### config.mk
export PLATFORM = asap7
export DESIGN_NAME = microwave_timer_ctrl
export DESIGN_NICKNAME = d
export VERILOG_FILES = /design/src/rtl/microwave_pkg.sv /design/src/rtl/bcd_down_counter_4d.sv /design/src/rtl/microwave_timer_ctrl.sv
export SDC_FILE = /design/constraint.sdc
export NUM_CORES = 1
export LEC_CHECK = 0
export BUFFER_PORTS_ARGS = -buffer_cell BUFx2_ASAP7_75t_R
export CAP_MARGIN = 20
export CORE_MARGIN = 1
export CORE_UTILIZATION = 30
export CORNER = BC
export DETAILED_ROUTE_END_ITERATION = 7
export PLACE_DENSITY = 0.51
export SYNTH_ARGS = -nofsm -noshare
export SYNTH_HDL_FRONTEND = slang
export SYNTH_SLANG_ARGS = --single-unit
### constraint.sdc
# times in ps, capacitances in fF
create_clock -name clk -period 230 [get_ports clk]
set_input_delay 23 -clock clk [delete_from_list [all_inputs] [get_ports clk]]
set_output_delay 23 -clock clk [all_outputs]
set_load 3 [all_outputs]
### src/rtl/microwave_pkg.sv
// Shared definitions for the microwave timer controller.
//   - FSM state encoding (3-bit, legacy-compatible localparams)
//   - BCD digit width and per-digit borrow reload limits
//   - presc_width(): counter width needed to count 0..div-1 (at least 1 bit)
package microwave_pkg;

    localparam int unsigned BCD_W = 4;

    localparam logic [2:0] StIdle  = 3'd0;
    localparam logic [2:0] StSet   = 3'd1;
    localparam logic [2:0] StCook  = 3'd2;
    localparam logic [2:0] StPause = 3'd3;
    localparam logic [2:0] StDone  = 3'd4;

    // Value a digit reloads to when it borrows from its left neighbour.
    localparam logic [BCD_W-1:0] BCD_ONES_MAX = 4'd9;
    localparam logic [BCD_W-1:0] BCD_TENS_MAX = 4'd5;

    function automatic int unsigned presc_width(input int unsigned div);
        if (div < 3) begin
            return 1;
        end
        return $clog2(div);
    endfunction

endpackage

### src/rtl/bcd_down_counter_4d.sv
// Four-digit MM:SS BCD register with keypad shift-in and 1-step countdown.
// Ports:
//   clk, rst                  clock, async active-high reset (digits -> 0)
//   clr                       synchronous clear to 0000 (highest priority)
//   shift_en, shift_digit     shift digits left, new digit enters sec_ones
//   dec                       decrement by one second with MM:SS borrows
//   min_tens..sec_ones        current digits
//   zero                      all digits are 0
//   next_zero                 a decrement now would yield 0000
module bcd_down_counter_4d
    import microwave_pkg::*;
(
    input  logic             clk,
    input  logic             rst,
    input  logic             clr,
    input  logic             shift_en,
    input  logic [BCD_W-1:0] shift_digit,
    input  logic             dec,
    output logic [BCD_W-1:0] min_tens,
    output logic [BCD_W-1:0] min_ones,
    output logic [BCD_W-1:0] sec_tens,
    output logic [BCD_W-1:0] sec_ones,
    output logic             zero,
    output logic             next_zero
);

    logic [BCD_W-1:0] mt_q, mt_d;
    logic [BCD_W-1:0] mo_q, mo_d;
    logic [BCD_W-1:0] st_q, st_d;
    logic [BCD_W-1:0] so_q, so_d;

    always_comb begin
        mt_d = mt_q;
        mo_d = mo_q;
        st_d = st_q;
        so_d = so_q;
        if (clr) begin
            mt_d = '0;
            mo_d = '0;
            st_d = '0;
            so_d = '0;
        end else if (shift_en) begin
            mt_d = mo_q;
            mo_d = st_q;
            st_d = so_q;
            so_d = shift_digit;
        end else if (dec) begin
            // A keyed-in sec_tens of 6-9 just counts down; only a 0 borrows.
            if (so_q != '0) begin
                so_d = so_q - 4'd1;
            end else begin
                so_d = BCD_ONES_MAX;
                if (st_q != '0) begin
                    st_d = st_q - 4'd1;
                end else begin
                    st_d = BCD_TENS_MAX;
                    if (mo_q != '0) begin
                        mo_d = mo_q - 4'd1;
                    end else begin
                        mo_d = BCD_ONES_MAX;
                        mt_d = mt_q - 4'd1;
                    end
                end
            end
        end
    end

    always_ff @(posedge clk or posedge rst) begin
        if (rst) begin
            mt_q <= '0;
            mo_q <= '0;
            st_q <= '0;
            so_q <= '0;
        end else begin
            mt_q <= mt_d;
            mo_q <= mo_d;
            st_q <= st_d;
            so_q <= so_d;
        end
    end

    assign min_tens  = mt_q;
    assign min_ones  = mo_q;
    assign sec_tens  = st_q;
    assign sec_ones  = so_q;
    assign zero      = (mt_q == '0) && (mo_q == '0) && (st_q == '0) && (so_q == '0);
    assign next_zero = (mt_q == '0) && (mo_q == '0) && (st_q == '0) && (so_q == 4'd1);

endmodule

### src/rtl/microwave_timer_ctrl.sv
// Microwave oven sequencer: keypad entry of MM:SS, 1 Hz countdown, magnetron
// enable while cooking, timer_done hold after expiry.
// Ports:
//   clk, rst                   clock, async active-high reset
//   startN, stopN, clearN      active-low button levels (clk-synchronous)
//   door_closed                1 = door closed
//   key_valid, key_digit       keypad strobe and BCD digit (10-15 ignored)
//   mag_on                     registered magnetron enable
//   timer_done                 registered, high throughout DONE
//   min_tens..sec_ones         BCD display digits
//   state_o                    current FSM state
module microwave_timer_ctrl
    import microwave_pkg::*;
#(
    parameter int unsigned TICK_DIV  = 50_000_000,
    parameter int unsigned DONE_HOLD = 3
) (
    input  logic             clk,
    input  logic             rst,
    input  logic             startN,
    input  logic             stopN,
    input  logic             clearN,
    input  logic             door_closed,
    input  logic             key_valid,
    input  logic [BCD_W-1:0] key_digit,
    output logic             mag_on,
    output logic             timer_done,
    output logic [BCD_W-1:0] min_tens,
    output logic [BCD_W-1:0] min_ones,
    output logic [BCD_W-1:0] sec_tens,
    output logic [BCD_W-1:0] sec_ones,
    output logic [2:0]       state_o
);

    localparam int unsigned   PW         = presc_width(TICK_DIV);
    localparam int unsigned   HW         = presc_width(DONE_HOLD + 1);
    localparam logic [PW-1:0] PRESC_LAST = PW'(TICK_DIV - 1);
    localparam logic [HW-1:0] HOLD_LAST  = HW'(DONE_HOLD - 1);

    logic [2:0]    state_q, state_d;
    logic [PW-1:0] presc_q, presc_d;
    logic [HW-1:0] hold_q, hold_d;
    logic          start_q, stop_q, clear_q;
    logic          mag_on_q, mag_on_d;
    logic          timer_done_q, timer_done_d;

    logic start_ev, stop_ev, clear_ev, key_ok, tick;
    logic cnt_clr, cnt_shift, cnt_dec, cnt_zero, cnt_next_zero;

    // Falling edge against the registered level: a held button fires once.
    assign start_ev = start_q & ~startN;
    assign stop_ev  = stop_q & ~stopN;
    assign clear_ev = clear_q & ~clearN;
    assign key_ok   = key_valid && (key_digit <= 4'd9);
    // Prescaler is held at 0 outside COOK/DONE, so this never fires there.
    assign tick     = (presc_q == PRESC_LAST);

    always_comb begin
        state_d   = state_q;
        hold_d    = '0;
        cnt_clr   = 1'b0;
        cnt_shift = 1'b0;
        cnt_dec   = 1'b0;
        case (state_q)
            StIdle: begin
                if (clear_ev || stop_ev) begin
                    cnt_clr = 1'b1;
                end else if (key_ok) begin
                    cnt_shift = 1'b1;
                    state_d   = StSet;
                end
            end
            StSet: begin
                if (clear_ev || stop_ev) begin
                    cnt_clr = 1'b1;
                    state_d = StIdle;
                end else if (start_ev && door_closed && !cnt_zero) begin
                    state_d = StCook;
                end else if (key_ok) begin
                    cnt_shift = 1'b1;
                end
            end
            StCook: begin
                if (clear_ev) begin
                    cnt_clr = 1'b1;
                    state_d = StIdle;
                end else if (stop_ev || !door_closed) begin
                    // Any coincident tick is dropped.
                    state_d = StPause;
                end else if (tick) begin
                    cnt_dec = 1'b1;
                    if (cnt_next_zero) begin
                        state_d = StDone;
                    end
                end
            end
            StPause: begin
                if (clear_ev || stop_ev) begin
                    cnt_clr = 1'b1;
                    state_d = StIdle;
                end else if (start_ev && door_closed) begin
                    state_d = StCook;
                end
            end
            StDone: begin
                hold_d = hold_q;
                if (clear_ev || stop_ev) begin
                    state_d = StIdle;
                end else if (tick) begin
                    hold_d = hold_q + 1'b1;
                    if (hold_q == HOLD_LAST) begin
                        state_d = StIdle;
                    end
                end
            end
            default: begin
                cnt_clr = 1'b1;
                state_d = StIdle;
            end
        endcase

        // Runs only while staying in COOK/DONE; any state change restarts it.
        if ((state_q == StCook || state_q == StDone) && (state_d == state_q)) begin
            presc_d = tick ? '0 : presc_q + 1'b1;
        end else begin
            presc_d = '0;
        end

        mag_on_d     = (state_d == StCook);
        timer_done_d = (state_d == StDone);
    end

    always_ff @(posedge clk or posedge rst) begin
        if (rst) begin
            state_q      <= StIdle;
            presc_q      <= '0;
            hold_q       <= '0;
            start_q      <= 1'b1;
            stop_q       <= 1'b1;
            clear_q      <= 1'b1;
            mag_on_q     <= 1'b0;
            timer_done_q <= 1'b0;
        end else begin
            state_q      <= state_d;
            presc_q      <= presc_d;
            hold_q       <= hold_d;
            start_q      <= startN;
            stop_q       <= stopN;
            clear_q      <= clearN;
            mag_on_q     <= mag_on_d;
            timer_done_q <= timer_done_d;
        end
    end

    bcd_down_counter_4d u_counter (
        .clk         (clk),
        .rst         (rst),
        .clr         (cnt_clr),
        .shift_en    (cnt_shift),
        .shift_digit (key_digit),
        .dec         (cnt_dec),
        .min_tens    (min_tens),
        .min_ones    (min_ones),
        .sec_tens    (sec_tens),
        .sec_ones    (sec_ones),
        .zero        (cnt_zero),
        .next_zero   (cnt_next_zero)
    );

    assign mag_on     = mag_on_q;
    assign timer_done = timer_done_q;
    assign state_o    = state_q;

endmodule

**Word-level counts from Yosys, hierarchy flattened**

Index checks and enable logic that the tools add are counted.

- Flip-flop bits (word level): 52
- Bits of input ports: 11
- Output and inout bits: 21

- Add/subtract/negate cells: 6
- Magnitude comparators: 1
- Equality and inequality tests: 15
- Muxes and demuxes: 52
- Bitwise gates (word level): 6
- Reduce and logical (&&, ||, !) cells: 27

Operators with widths:

| cell | number |
|---|---|
| $mux W4 | 21 |
| $mux W26 | 2 |
| $mux W3 | 13 |
| $add A26 B1 Y26 const B | 1 |
| $eq A26 B26 Y1 const B | 1 |
| $logic_not A4 Y1 | 4 |
| $sub A4 B1 Y4 const B | 4 |
| $pmux W3 S5 | 1 |
| $reduce_bool A4 Y1 | 3 |
| $mux W1 | 10 |
| $eq A3 B2 Y1 const B | 3 |
| $ne A3 B3 Y1 const B | 3 |
| $logic_and A1 B1 Y1 | 8 |
| $eq A3 B3 Y1 const B | 2 |
| $mux W2 | 3 |
| $eq A4 B1 Y1 const B | 1 |
| $le A4 B4 Y1 const B | 1 |
| $ne A2 B2 Y1 const B | 2 |
| $reduce_and A2 Y1 | 2 |
| $reduce_and A4 Y1 | 1 |
| $and A1 B1 Y1 | 3 |
| $eq A3 B1 Y1 const B | 1 |
| $eq A3 B3 Y1 | 1 |
| $logic_not A3 Y1 | 1 |
| 10 further kinds | 15 |

**Logic depth before layout (Yosys ltp)**

Gate-level depths: netlist of run 1.

- Depth in word-level cells: 12
- Depth in mapped cells: 9
- Mapped depth without buffers: 6

**Hierarchy**

Synthesis of run 1 repeated with hierarchy kept, for this count alone.

- Cells, all modules: 317
- Area total of the unflattened synthesis: 45.315 um^2

Modules (own cells, without submodules):

| module | times used | cells an instance | area each (um^2) | seq. area each (um^2) |
|---|---|---|---|---|
| microwave_timer_ctrl | 1 | 179 | 27.658 | 13.268 |
| bcd_down_counter_4d | 1 | 138 | 17.656 | 6.065 |

**Worst setup path before layout of run 1**

No wires, ideal clock.

- Kind: register to register
- From: register presc_q[0]
- To: register presc_q[23]
- Library setup time: 14.9 ps
- Data arrival time: 237.4 ps
- Data required time: 215.1 ps
- Path slack: -22.2 ps
- Cell stages (with the launch flop): 8
- Path buffers: 1
- Cells stage by stage: DFFASRHQNx1 OR5x2 OR5x1 BUFx6f OR3x2 OR3x1 XOR2x2 AND3x1

- Word-level cells in the longest chain between the ends: 8

RTL lines:

| what | RTL line | text |
|---|---|---|
| start, declared | microwave_timer_ctrl.sv:41 | `logic [PW-1:0] presc_q, presc_d;` |
| start signal, assigned | microwave_timer_ctrl.sv:145 | `presc_q <= presc_d;` |
| $eq A26 B26 Y1 | microwave_timer_ctrl.sv:56 | `assign tick = (presc_q == PRESC_LAST);` |
| $mux W3 | microwave_timer_ctrl.sv:90 | `end else if (tick) begin` |
| $mux W3 | microwave_timer_ctrl.sv:87 | `end else if (stop_ev \|\| !door_closed) begin` |
| $mux W3 | microwave_timer_ctrl.sv:84 | `if (clear_ev) begin` |
| $pmux W3 S5 | microwave_timer_ctrl.sv:64 | `case (state_q)` |
| $eq A3 B3 Y1 | microwave_timer_ctrl.sv:123 | `if ((state_q == StCook \|\| state_q == StDone) && (state_d == state_q)) begin` |
| $logic_and A1 B1 Y1 | microwave_timer_ctrl.sv:123 |  |
| $mux W26 * | microwave_timer_ctrl.sv:123 |  |
| named net presc_d[23] | microwave_timer_ctrl.sv:41 |  |

Mark *: on every way through the listed nets, which the timed path passes. The rest lies on a longest branch.
A chain may end at the register's enable or synchronous reset.

**Final worst setup path of run 1**

- From: register presc_q[4]
- To: register presc_q[23]

Same word-level chain as after synthesis.

==> reports/summary.json, run 1 <==
{
  "syn-instance-count": {"value": 315},
  "first_global_vias": {"value": 3286},
  "die_h": {"value": 14.3, "unit": "µm"},
  "cap_violations": {"value": 0},
  "synth.avg_cell_area": {"value": 0.143, "unit": "µm²"},
  "place.gp.congestion": {"value": 0.527},
  "timing.critical_path.from_type": {"value": "register"},
  "final_critical_path_setup_slack": {"value": -9.72, "unit": "ps"},
  "crit_arrival": {"value": 271, "unit": "ps"},
  "flow.area_growth_from_synthesis": {"value": 30.1, "unit": "%"},
  "hold_viol": {"value": 0},
  "ys_seq_area_share": {"value": 42.8, "unit": "%"},
  "worstSetupStartpoint": {"value": "presc_q[4]$_DFF_PP0_"},
  "globalRoute.totalOverflow": {"value": 0},
  "run_status": {"value": "finished with violations"},
  "floorplan.die_area": {"value": 204, "unit": "µm²"},
  "totalWireLength": {"value": 991, "unit": "µm"},
  "grt_max_degree": {"value": 30},
  "layout.cells.most_common": {"value": "BUFx3_ASAP7_75t_R"},
  "grt_first_pass_wirelength": {"value": 1610, "unit": "µm"},
  "timing.reg2reg.worst_path_depth": {"value": 6},
  "fin_cells": {"value": 553},
  "final_layout_size_suffix_gt1_share": {"value": 40.0, "unit": "%"},
  "numClockSinks": {"value": 51},
  "route.antenna.remaining_nets": {"value": 0},
  "setup_violations": {"value": 40},
  "timing.setup.critical_path_class": {"value": "reg -> reg"},
  "floorplan.initialDensity": {"value": 30.5, "unit": "%"},
  "fin_crit_sh": {"value": 104, "unit": "%"},
  "synth_cell_type_count": {"value": 39},
  "post-place-cells": {"value": 530},
  "cts-root-buf": {"value": "BUFx4_ASAP7_75t_R"},
  "worst-slew-pin-transition": {"value": 72.5, "unit": "ps"},
  "p_per_area": {"value": 13400, "unit": "nW/µm²"},
  "regToRegEndpoint": {"value": "presc_q[23]$_DFF_PP0_"},
  "timing.setup.tns": {"value": -174, "unit": "ps"},
  "drt-pass1-iter-count": {"value": 3},
  "layout.cells.most_common_list": {"value": "56 x BUFx3_ASAP7_75t_R, 51 x DFFASRHQNx1_ASAP7_75t_R, 51 x TIEHIx1_ASAP7_75t_R"},
  "antennaDiodeCount": {"value": 0},
  "clock_tree.buffer_depth": {"value": 2},
  "tritoncts": {"value": "done"},
  "violations": {"value": "setup timing"},
  "dpl.hpwl": {"value": 749, "unit": "µm"},
  "max_freq": {"value": 4170, "unit": "MHz"},
  "rsz0062_at_grt": {"value": "true"},
  "clock_latency": {"value": 45, "unit": "ps"},
  "cp_data_required_time": {"value": 262, "unit": "ps"},
  "drt_first_iter_violations": {"value": 63},
  "core_footprint": {"value": 148, "unit": "µm²"},
  "final_core_occ": {"value": 39.6, "unit": "%"},
  "critical_path.endpoint_type": {"value": "register"},
  "maxSlewHeadroom": {"value": 77.3, "unit": "%"},
  "grt.total_usage": {"value": 6.07, "unit": "%"},
  "timing.clock.skew": {"value": 3.19, "unit": "ps"},
  "crit_path_max_fanout": {"value": 7},
  "vias_per_cell": {"value": 6.42},
  "rr_startpoint": {"value": "presc_q[4]$_DFF_PP0_"},
  "tritoncts_buffers": {"value": 5},
  "route.detailed.drc": {"value": 0},
  "cts.clk_slew.worst_paths": {"value": 21, "unit": "ps"},
  "vdd_ir_drop_max": {"value": 3.67, "unit": "mV"},
  "post-route-min-period": {"value": 240, "unit": "ps"},
  "r2r_setup_slack": {"value": -10, "unit": "ps"},
  "yosys_warnings": {"value": 1},
  "final_net_count": {"value": 475},
  "power_leakage": {"value": 34.8, "unit": "nW"},
  "io-pin-count": {"value": 32},
  "io_buffer_count": {"value": 31},
  "critPathCapture": {"value": "presc_q[23]$_DFF_PP0_"},
  "htreeDepth": {"value": 2},
  "detailroute.via_count": {"value": 3548},
  "die_w": {"value": 14.3, "unit": "µm"},
  "placement_rows": {"value": 45},
  "register_bit_count_reported_by_yosys": {"value": 51},
  "syn_area": {"value": 45.2, "unit": "µm²"},
  "hold_path.class": {"value": "in -> reg"},
  "route.detailed.wl_per_inst": {"value": 1.79, "unit": "µm"},
  "finalMaxSlewViolations": {"value": 0}
}
## metal layers
layer,vias up,track usage [%],wire [µm]
M7,-,0,0
M6,0,0,0
M5,0,1.55,21
M4,24,1.87,68
M3,142,11.5,470
M2,2015,14.7,430
M1,1367,-,-
## registers in the layout, summed over array words and instances, names as in the netlist
name	count
clear_q	1
hold_q	2
mag_on	1
presc_q	26
start_q	1
state_o	3
stop_q	1
u_counter.min_ones	4
u_counter.min_tens	4
u_counter.sec_ones	4
u_counter.sec_tens	4
## synth_stat cells, drive strengths merged
master / n / area share [%]
TIEHI: 1 / 0.097
OA21: 13 / 2.9
AO211: 1 / 0.52
AO21: 17 / 3.3
OA211: 4 / 1.0
OR2: 11 / 2.6
XNOR2: 8 / 2.9
NAND2: 13 / 2.5
AO32: 10 / 2.6
OAI22: 3 / 0.97
DFFASRHQN: 51 / 43
OR5: 4 / 1.1
OA22: 1 / 0.32
OR3: 9 / 2.0
OAI21: 9 / 2.3
NOR3: 2 / 0.71
BUF: 13 / 2.5
OR4: 5 / 1.2
AND2: 15 / 2.9
NAND3: 1 / 0.36
AND5: 7 / 2.6
AOI21: 8 / 2.1
INV: 33 / 3.2
AND3: 36 / 7.0
NOR2: 13 / 2.6
AND4: 21 / 4.9
XOR2: 6 / 2.1
## through the flow
stage          hold slack, ps  instance area [µm²]  setup WS (ps)  power (mW)
2_1_floorplan            13.0                 47.7          -22.2       0.523
3_3_place_gp             26.0                 56.5          -12.0       0.619
3_5_place_dp             26.4                 56.5          -14.6       0.618
4_1_cts                 0.162                 58.3          -10.4       0.789
5_1_grt                 0.713                 58.7          -13.9       0.821
6_report                 3.18                 58.7          -9.72       0.786
## layout make-up
cell class                      instances  area, µm²
Clock buffer                            6      0.583
Fill cell                             749       89.5
Inverter                               33       1.44
Multi-Input combinational cell        217       23.5
Sequential cell                        51       19.3
Tap cell                               90       2.62
Tie cell                               51       2.23
Timing Repair Buffer                  105       8.98
## kinds of logic after synthesis
family	synth area share [%]
other	0.0968
buffers and inverters	5.71
flip-flops	42.8
AO/OA/AOI/OAI	16.0
XOR/XNOR	5.00
AND/OR/NAND/NOR	30.3
## worst min-delay path by stage
stage	start	endpoint	slack (ps)	depth (start not counted)
after floorplan	clearN	clear_q$_DFF_PP1_	13	0
after global placement	clearN	clear_q$_DFF_PP1_	26	1
after detailed placement	clearN	clear_q$_DFF_PP1_	26	1
after CTS	clearN	clear_q$_DFF_PP1_	0.2	3
after global routing	key_digit[2]	u_counter.sec_ones[2]$_DFFE_PP0P_	0.7	3
final	key_digit[1]	u_counter.sec_ones[1]$_DFFE_PP0P_	3	3
## power breakdown
group	switching (mW)	total [mW]	internal (mW)
clock network	0.103	0.161	0.0583
registers	0.0207	0.248	0.227
logic	0.205	0.377	0.173
## critical path, cell delays in order, from the launching register on
cell	delay [ps]
DFFASRHQNx1_ASAP7_75t_R	45
OR5x2_ASAP7_75t_R	41
OR5x2_ASAP7_75t_R	49
OR3x2_ASAP7_75t_R	29
OR3x1_ASAP7_75t_R	21
XOR2x2_ASAP7_75t_R	24
AND3x1_ASAP7_75t_R	17
## what timing repair did
item	CTS	global route
gates cloned	2	0
endpoints found under the setup margin	39	43
setup buffers	2	3
pin swaps	7	5
gates resized for setup	8	0
hold endpoints to repair	12	2
hold buffers	8	2
(Power assumes the default switching activity.)
==> run 2, diff against run 1 <==
Settings changed: REMOVE_ABC_BUFFERS set to 1, SETUP_SLACK_MARGIN set to 5.0.
==> run 2 against run 1 <==
The run still ends with setup timing unresolved. Sequential power barely moved. Clock skew rose by 0.065 ps. Final cell count rose by 1.3%. Critical path type unchanged. Largest cell class unchanged. Largest power group unchanged.
==> reports/summary.json, run 2 (synthesis gave the netlist of run 1 again) <==
{
  "slowest_stage": {"value": "DFFASRHQNx1_ASAP7_75t_R"},
  "max_freq": {"value": 4220, "unit": "MHz"},
  "worst_path_most_repeated_cell": {"value": "OR5x2_ASAP7_75t_R"},
  "io_buffer_count": {"value": 31},
  "htreeDepth": {"value": 2},
  "fin_cells": {"value": 560},
  "final_core_occ": {"value": 39.9, "unit": "%"},
  "largest_register": {"value": "presc_q"},
  "cp_data_required_time": {"value": 263, "unit": "ps"},
  "totalWireLength": {"value": 980, "unit": "µm"},
  "rsz0062_at_grt": {"value": "true"},
  "first_global_vias": {"value": 3260},
  "post-route-min-period": {"value": 237, "unit": "ps"},
  "antennaDiodeCount": {"value": 0},
  "tritoncts_buffers": {"value": 5},
  "cp_cell_sequence": {"value": "OR5x2 -> OR5x2 -> BUFx6f -> OR3x4 -> XOR2x2 -> AND3x1"},
  "violations": {"value": "setup timing"},
  "cts-root-buf": {"value": "BUFx4_ASAP7_75t_R"},
  "placement_rows": {"value": 45},
  "flip_flop_count_of_the_largest_register_all_copies_and_words_added": {"value": 26},
  "setup_violations": {"value": 11},
  "route.detailed.wl_per_inst": {"value": 1.75, "unit": "µm"},
  "maxSlewHeadroom": {"value": 62.5, "unit": "%"},
  "grt_max_degree": {"value": 17},
  "cap_violations": {"value": 0},
  "finalMaxSlewViolations": {"value": 0},
  "die_w": {"value": 14.3, "unit": "µm"},
  "core_footprint": {"value": 148, "unit": "µm²"},
  "cts.clk_slew.worst_paths": {"value": 21, "unit": "ps"},
  "io-pin-count": {"value": 32},
  "run_status": {"value": "finished with violations"},
  "vdd_ir_drop_max": {"value": 3.99, "unit": "mV"},
  "power_leakage": {"value": 35.0, "unit": "nW"},
  "layout.cells.most_common": {"value": "BUFx3_ASAP7_75t_R"},
  "finalHoldWorstSlack": {"value": 2.80, "unit": "ps"},
  "final_layout_size_suffix_gt1_share": {"value": 40.9, "unit": "%"},
  "tritoncts": {"value": "done"},
  "globalRoute.totalOverflow": {"value": 0},
  "timing.critical_path.from_type": {"value": "register"},
  "detailroute.wirelength.m4": {"value": 74, "unit": "µm"},
  "timing.clock.skew": {"value": 3.25, "unit": "ps"},
  "hold_path.class": {"value": "in -> reg"},
  "fin_crit_sh": {"value": 103, "unit": "%"},
  "timing.setup.critical_path_class": {"value": "reg -> reg"},
  "clock_latency": {"value": 46, "unit": "ps"},
  "route.antenna.remaining_nets": {"value": 0},
  "m2Wirelength": {"value": 438, "unit": "µm"},
  "cpPeakStageDelay": {"value": 45, "unit": "ps"},
  "floorplan.die_area": {"value": 204, "unit": "µm²"},
  "worst-slew-pin-transition": {"value": 120, "unit": "ps"},
  "clock_tree.buffer_depth": {"value": 2},
  "crit_path_max_fanout": {"value": 6},
  "hold_viol": {"value": 0},
  "maxUsedRoutingLayer": {"value": "M5"},
  "route.detailed.drc": {"value": 0},
  "flow.area_growth_from_synthesis": {"value": 31.0, "unit": "%"},
  "floorplan.initialDensity": {"value": 30.5, "unit": "%"},
  "die_h": {"value": 14.3, "unit": "µm"},
  "detailroute.via_count": {"value": 3585},
  "post-place-cells": {"value": 532},
  "vias_per_cell": {"value": 6.40},
  "final_net_count": {"value": 481},
  "numClockSinks": {"value": 51},
  "place.gp.congestion": {"value": 0.584},
  "final_critical_path_setup_slack": {"value": -6.74, "unit": "ps"},
  "layout.cells.most_common_list": {"value": "62 x BUFx3_ASAP7_75t_R, 51 x DFFASRHQNx1_ASAP7_75t_R, 51 x TIEHIx1_ASAP7_75t_R"},
  "placement.setup.worst_slack": {"value": -14.8, "unit": "ps"},
  "grt_first_pass_wirelength": {"value": 1610, "unit": "µm"},
  "drt_first_iter_violations": {"value": 55},
  "dpl.hpwl": {"value": 760, "unit": "µm"},
  "crit_arrival": {"value": 269, "unit": "ps"},
  "critical_path.endpoint_type": {"value": "register"},
  "p_per_area": {"value": 13300, "unit": "nW/µm²"},
  "dr_wl_m3": {"value": 453, "unit": "µm"},
  "grt.total_usage": {"value": 6.08, "unit": "%"},
  "drt-pass1-iter-count": {"value": 3}
}
run 2: changes by cell type in the layout (fill, tap and decap cells not counted), sizes merged:
| cell | change |
|---|---|
| BUF | +5 |
| INV | +2 |
run 2: stage by stage:
stage	TNS, ps	cell area [µm²]	power, mW
after detailed placement	-106	56.6	0.617
after global routing	-175	59.2	0.824
after CTS	-13.2	58.8	0.792
after global placement	-89.2	56.6	0.615
after floorplan	-586	46.2	0.497
final	-29.5	59.2	0.788
run 2: metal layers:
metal	GRT usage, %	vias up
M7	0	-
M6	0	0
M5	1.14	0
M4	1.95	19
M3	11.2	163
M2	15.5	2022
M1	-	1381
run 2: path summary, 6_finish.rpt:
kind	start	endpoint	slack, ps	cells past startpoint
max in group asynchronous	rst	presc_q[13]$_DFF_PP0_	150	4
hold / removal	key_digit[2]	u_counter.sec_ones[2]$_DFFE_PP0P_	3	3
hold reg to reg	u_counter.sec_ones[0]$_DFFE_PP0P_	u_counter.sec_tens[0]$_DFFE_PP0P_	43	1
setup / recovery	presc_q[4]$_DFF_PP0_	presc_q[14]$_DFF_PP0_	-7	6
setup reg to reg	presc_q[4]$_DFF_PP0_	presc_q[14]$_DFF_PP0_	-7	6
min in group asynchronous	rst	u_counter.sec_ones[3]$_DFFE_PP0P_	11	3
run 2: what timing repair did:
action                                  CTS  global route
resized for setup                         7             0
gates cloned                              1             0
pin swaps                                 7             1
hold endpoints to repair                  4             2
endpoints found under the setup margin   41            44
setup buffers                             6             3
hold buffers                              9             2
run 2: area by class of cell:
type / instances / area, µm²
Fill cell: 775 / 89.1
Multi-Input combinational cell: 217 / 23.4
Sequential cell: 51 / 19.3
Timing Repair Buffer: 111 / 9.45
Tap cell: 90 / 2.62
Tie cell: 51 / 2.23
Inverter: 33 / 1.44
Clock buffer: 5 / 0.510
Clock inverter: 2 / 0.160
run 2: critical path: cells and delay by family, from the launching register on:
kind,cells,cell delay [ps]
buffers and inverters,1,17
flip-flops,1,45
XOR/XNOR,1,25
AND/OR/NAND/NOR,4,136
run 2: report_power, final:
group	switching, mW	leakage (nW)	internal, mW	total (mW)
Sequential	0.0193	5.18	0.227	0.246
Combinational	0.205	29.4	0.169	0.374
Clock	0.110	0.495	0.0578	0.168
==> run 3, diff against run 2 <==
Settings changed: GPL_TIMING_DRIVEN set to 0.
==> run 3 against run 2 <==
The flow still finishes with violations (setup timing). Global-route usage is 0.086 points lower. Worst hold slack worse by 0.36 ps. Sequential power about the same. Non-clock buffer count fell by 34. Clock skew grew 0.39 ps. Combinational power down 7.2%. Largest cell class unchanged. Largest power group unchanged.
==> reports/summary.json, run 3 (synthesis gave the netlist of run 1 again) <==
{
  "vias_per_cell": {"value": 6.62},
  "crit_buf_inv": {"value": 0},
  "area.sequential": {"value": 19.3, "unit": "µm²"},
  "timing.critical_path.from_type": {"value": "register"},
  "detailroute.via_count": {"value": 3510},
  "detailroute.wirelength.m4": {"value": 76, "unit": "µm"},
  "finalHoldWorstSlack": {"value": 2.44, "unit": "ps"},
  "dpl.hpwl": {"value": 666, "unit": "µm"},
  "clock_tree.buffer_depth": {"value": 2},
  "route.detailed.drc": {"value": 0},
  "htreeDepth": {"value": 2},
  "layout.cells.most_common_list": {"value": "51 x DFFASRHQNx1_ASAP7_75t_R, 51 x TIEHIx1_ASAP7_75t_R, 41 x BUFx2_ASAP7_75t_R"},
  "largest_register": {"value": "presc_q"},
  "crit_arrival": {"value": 282, "unit": "ps"},
  "dr_wl_m3": {"value": 456, "unit": "µm"},
  "grt_max_degree": {"value": 20},
  "timing.setup.tns": {"value": -445, "unit": "ps"},
  "final_layout_size_suffix_gt1_share": {"value": 37.3, "unit": "%"},
  "violations": {"value": "setup timing"},
  "hold_viol": {"value": 0},
  "total_power": {"value": 0.788, "unit": "mW"},
  "globalRoute.totalOverflow": {"value": 0},
  "final_net_count": {"value": 450},
  "io-pin-count": {"value": 32},
  "critical_path.endpoint_type": {"value": "register"},
  "setup_violations": {"value": 36},
  "floorplan.initialDensity": {"value": 30.5, "unit": "%"},
  "timing.hold.worst.start": {"value": "key_digit[2]"},
  "multi_input_comb_area": {"value": 24.0, "unit": "µm²"},
  "power_leakage": {"value": 32.1, "unit": "nW"},
  "timing.clock.skew": {"value": 3.64, "unit": "ps"},
  "cpPeakStageDelay": {"value": 51, "unit": "ps"},
  "core_footprint": {"value": 148, "unit": "µm²"},
  "final_core_occ": {"value": 38.6, "unit": "%"},
  "whs_path_depth": {"value": 3},
  "worst-slew-pin-transition": {"value": 133, "unit": "ps"},
  "hold_path.class": {"value": "in -> reg"},
  "crit_path_max_fanout": {"value": 6},
  "p_per_area": {"value": 13800, "unit": "nW/µm²"},
  "drt_first_iter_violations": {"value": 81},
  "timing.setup.critical_path_class": {"value": "reg -> reg"},
  "hold-path-endpoint": {"value": "u_counter.sec_ones[2]$_DFFE_PP0P_"},
  "worst_path_most_repeated_cell": {"value": "OR5x2_ASAP7_75t_R"},
  "final_critical_path_setup_slack": {"value": -19.8, "unit": "ps"},
  "place.gp.congestion": {"value": 0.568},
  "cp_top_family": {"value": "simple AND/OR/NAND/NOR gates"},
  "slowest_stage": {"value": "OR5x2_ASAP7_75t_R"},
  "finalMaxSlewViolations": {"value": 0},
  "totalWireLength": {"value": 1000, "unit": "µm"},
  "regToRegEndpoint": {"value": "presc_q[23]$_DFF_PP0_"},
  "numClockSinks": {"value": 51},
  "io_buffer_count": {"value": 31},
  "grt_first_pass_wirelength": {"value": 1570, "unit": "µm"},
  "tritoncts": {"value": "done"},
  "rsz0062_at_grt": {"value": "true"},
  "post-route-min-period": {"value": 250, "unit": "ps"},
  "antennaDiodeCount": {"value": 0},
  "fin_crit_sh": {"value": 109, "unit": "%"},
  "max_freq": {"value": 4000, "unit": "MHz"},
  "placement_rows": {"value": 45},
  "clock_latency": {"value": 46, "unit": "ps"},
  "run_status": {"value": "finished with violations"},
  "r2r_setup_slack": {"value": -20, "unit": "ps"},
  "route.antenna.remaining_nets": {"value": 0},
  "m2Wirelength": {"value": 452, "unit": "µm"},
  "placement.setup.worst_slack": {"value": -48.2, "unit": "ps"},
  "die_h": {"value": 14.3, "unit": "µm"},
  "timing.reg2reg.worst_path_depth": {"value": 6},
  "cp_cell_sequence": {"value": "OR5x2 -> OR5x2 -> OR3x2 -> OR3x1 -> XOR2x2 -> AND3x1"},
  "cts-root-buf": {"value": "BUFx4_ASAP7_75t_R"},
  "tritoncts_buffers": {"value": 5},
  "cp_data_required_time": {"value": 262, "unit": "ps"},
  "flow.area_growth_from_synthesis": {"value": 26.9, "unit": "%"},
  "floorplan.die_area": {"value": 204, "unit": "µm²"},
  "maxSlewHeadroom": {"value": 58.3, "unit": "%"},
  "rr_startpoint": {"value": "presc_q[3]$_DFF_PP0_"},
  "cts.clk_slew.worst_paths": {"value": 23, "unit": "ps"},
  "cap_violations": {"value": 0},
  "route.detailed.wl_per_inst": {"value": 1.89, "unit": "µm"},
  "vdd_ir_drop_max": {"value": 4.31, "unit": "mV"},
  "drt-pass1-iter-count": {"value": 4},
  "flip_flop_count_of_the_largest_register_all_copies_and_words_added": {"value": 26},
  "grt.total_usage": {"value": 6.00, "unit": "%"},
  "die_w": {"value": 14.3, "unit": "µm"},
  "first_global_vias": {"value": 3103},
  "n_fill_cell": {"value": 766}
}
[run 3: report_power, final]
part	leakage (nW)	internal (mW)	switching, mW
Sequential	5.18	0.227	0.0172
Combinational	26.2	0.142	0.205
Clock	0.680	0.0786	0.119
[run 3: per-stage QoR]
stage / std cells / area (µm²)
final: 530 / 57.3
after global routing: 530 / 57.3
after CTS: 524 / 56.7
after detailed placement: 475 / 51.6
after global placement: 473 / 51.1
after floorplan: 352 / 46.2
[run 3: per-layer routing]
layer / share of wire, % / track usage [%]
M7: 0 / 0
M6: 0 / 0
M5: 1.6 / 1.61
M4: 7.6 / 1.51
M3: 46 / 10.5
M2: 45 / 15.8
[run 3: final cells by class]
cell class	instances	area share, %
clock inverters	2	0.331
well taps	90	4.58
inverters	33	2.52
flip-flops and latches	51	33.7
multi-input cells	220	42.0
tie cells	51	3.89
repair buffers	77	11.8
clock buffers	6	1.20
[run 3: repair_timing]
action	CTS	global route
endpoints found under the setup margin	46	41
pin swaps	23	11
gates resized for setup	14	1
setup buffers	28	6
endpoints found under the hold margin	5	0
hold buffers	10	0
gates cloned	3	0
[run 3: worst max-delay path by stage]
stage,slack [ps],startpoint,endpoint,cells past startpoint
2_1_floorplan,-27,presc_q[0]$_DFF_PP0_,presc_q[23]$_DFF_PP0_,6
3_3_place_gp,-48,presc_q[0]$_DFF_PP0_,presc_q[1]$_DFF_PP0_,6
5_1_grt,-24,presc_q[3]$_DFF_PP0_,presc_q[23]$_DFF_PP0_,6
4_1_cts,-21,presc_q[7]$_DFF_PP0_,presc_q[14]$_DFF_PP0_,6
3_5_place_dp,-48,presc_q[0]$_DFF_PP0_,presc_q[1]$_DFF_PP0_,6
6_report,-20,presc_q[3]$_DFF_PP0_,presc_q[23]$_DFF_PP0_,6
[run 3: tightest hold or removal path, stage by stage]
cell	delay [ps]
BUFx2_ASAP7_75t_R	12
AO32x1_ASAP7_75t_R	14
AO21x1_ASAP7_75t_R	13
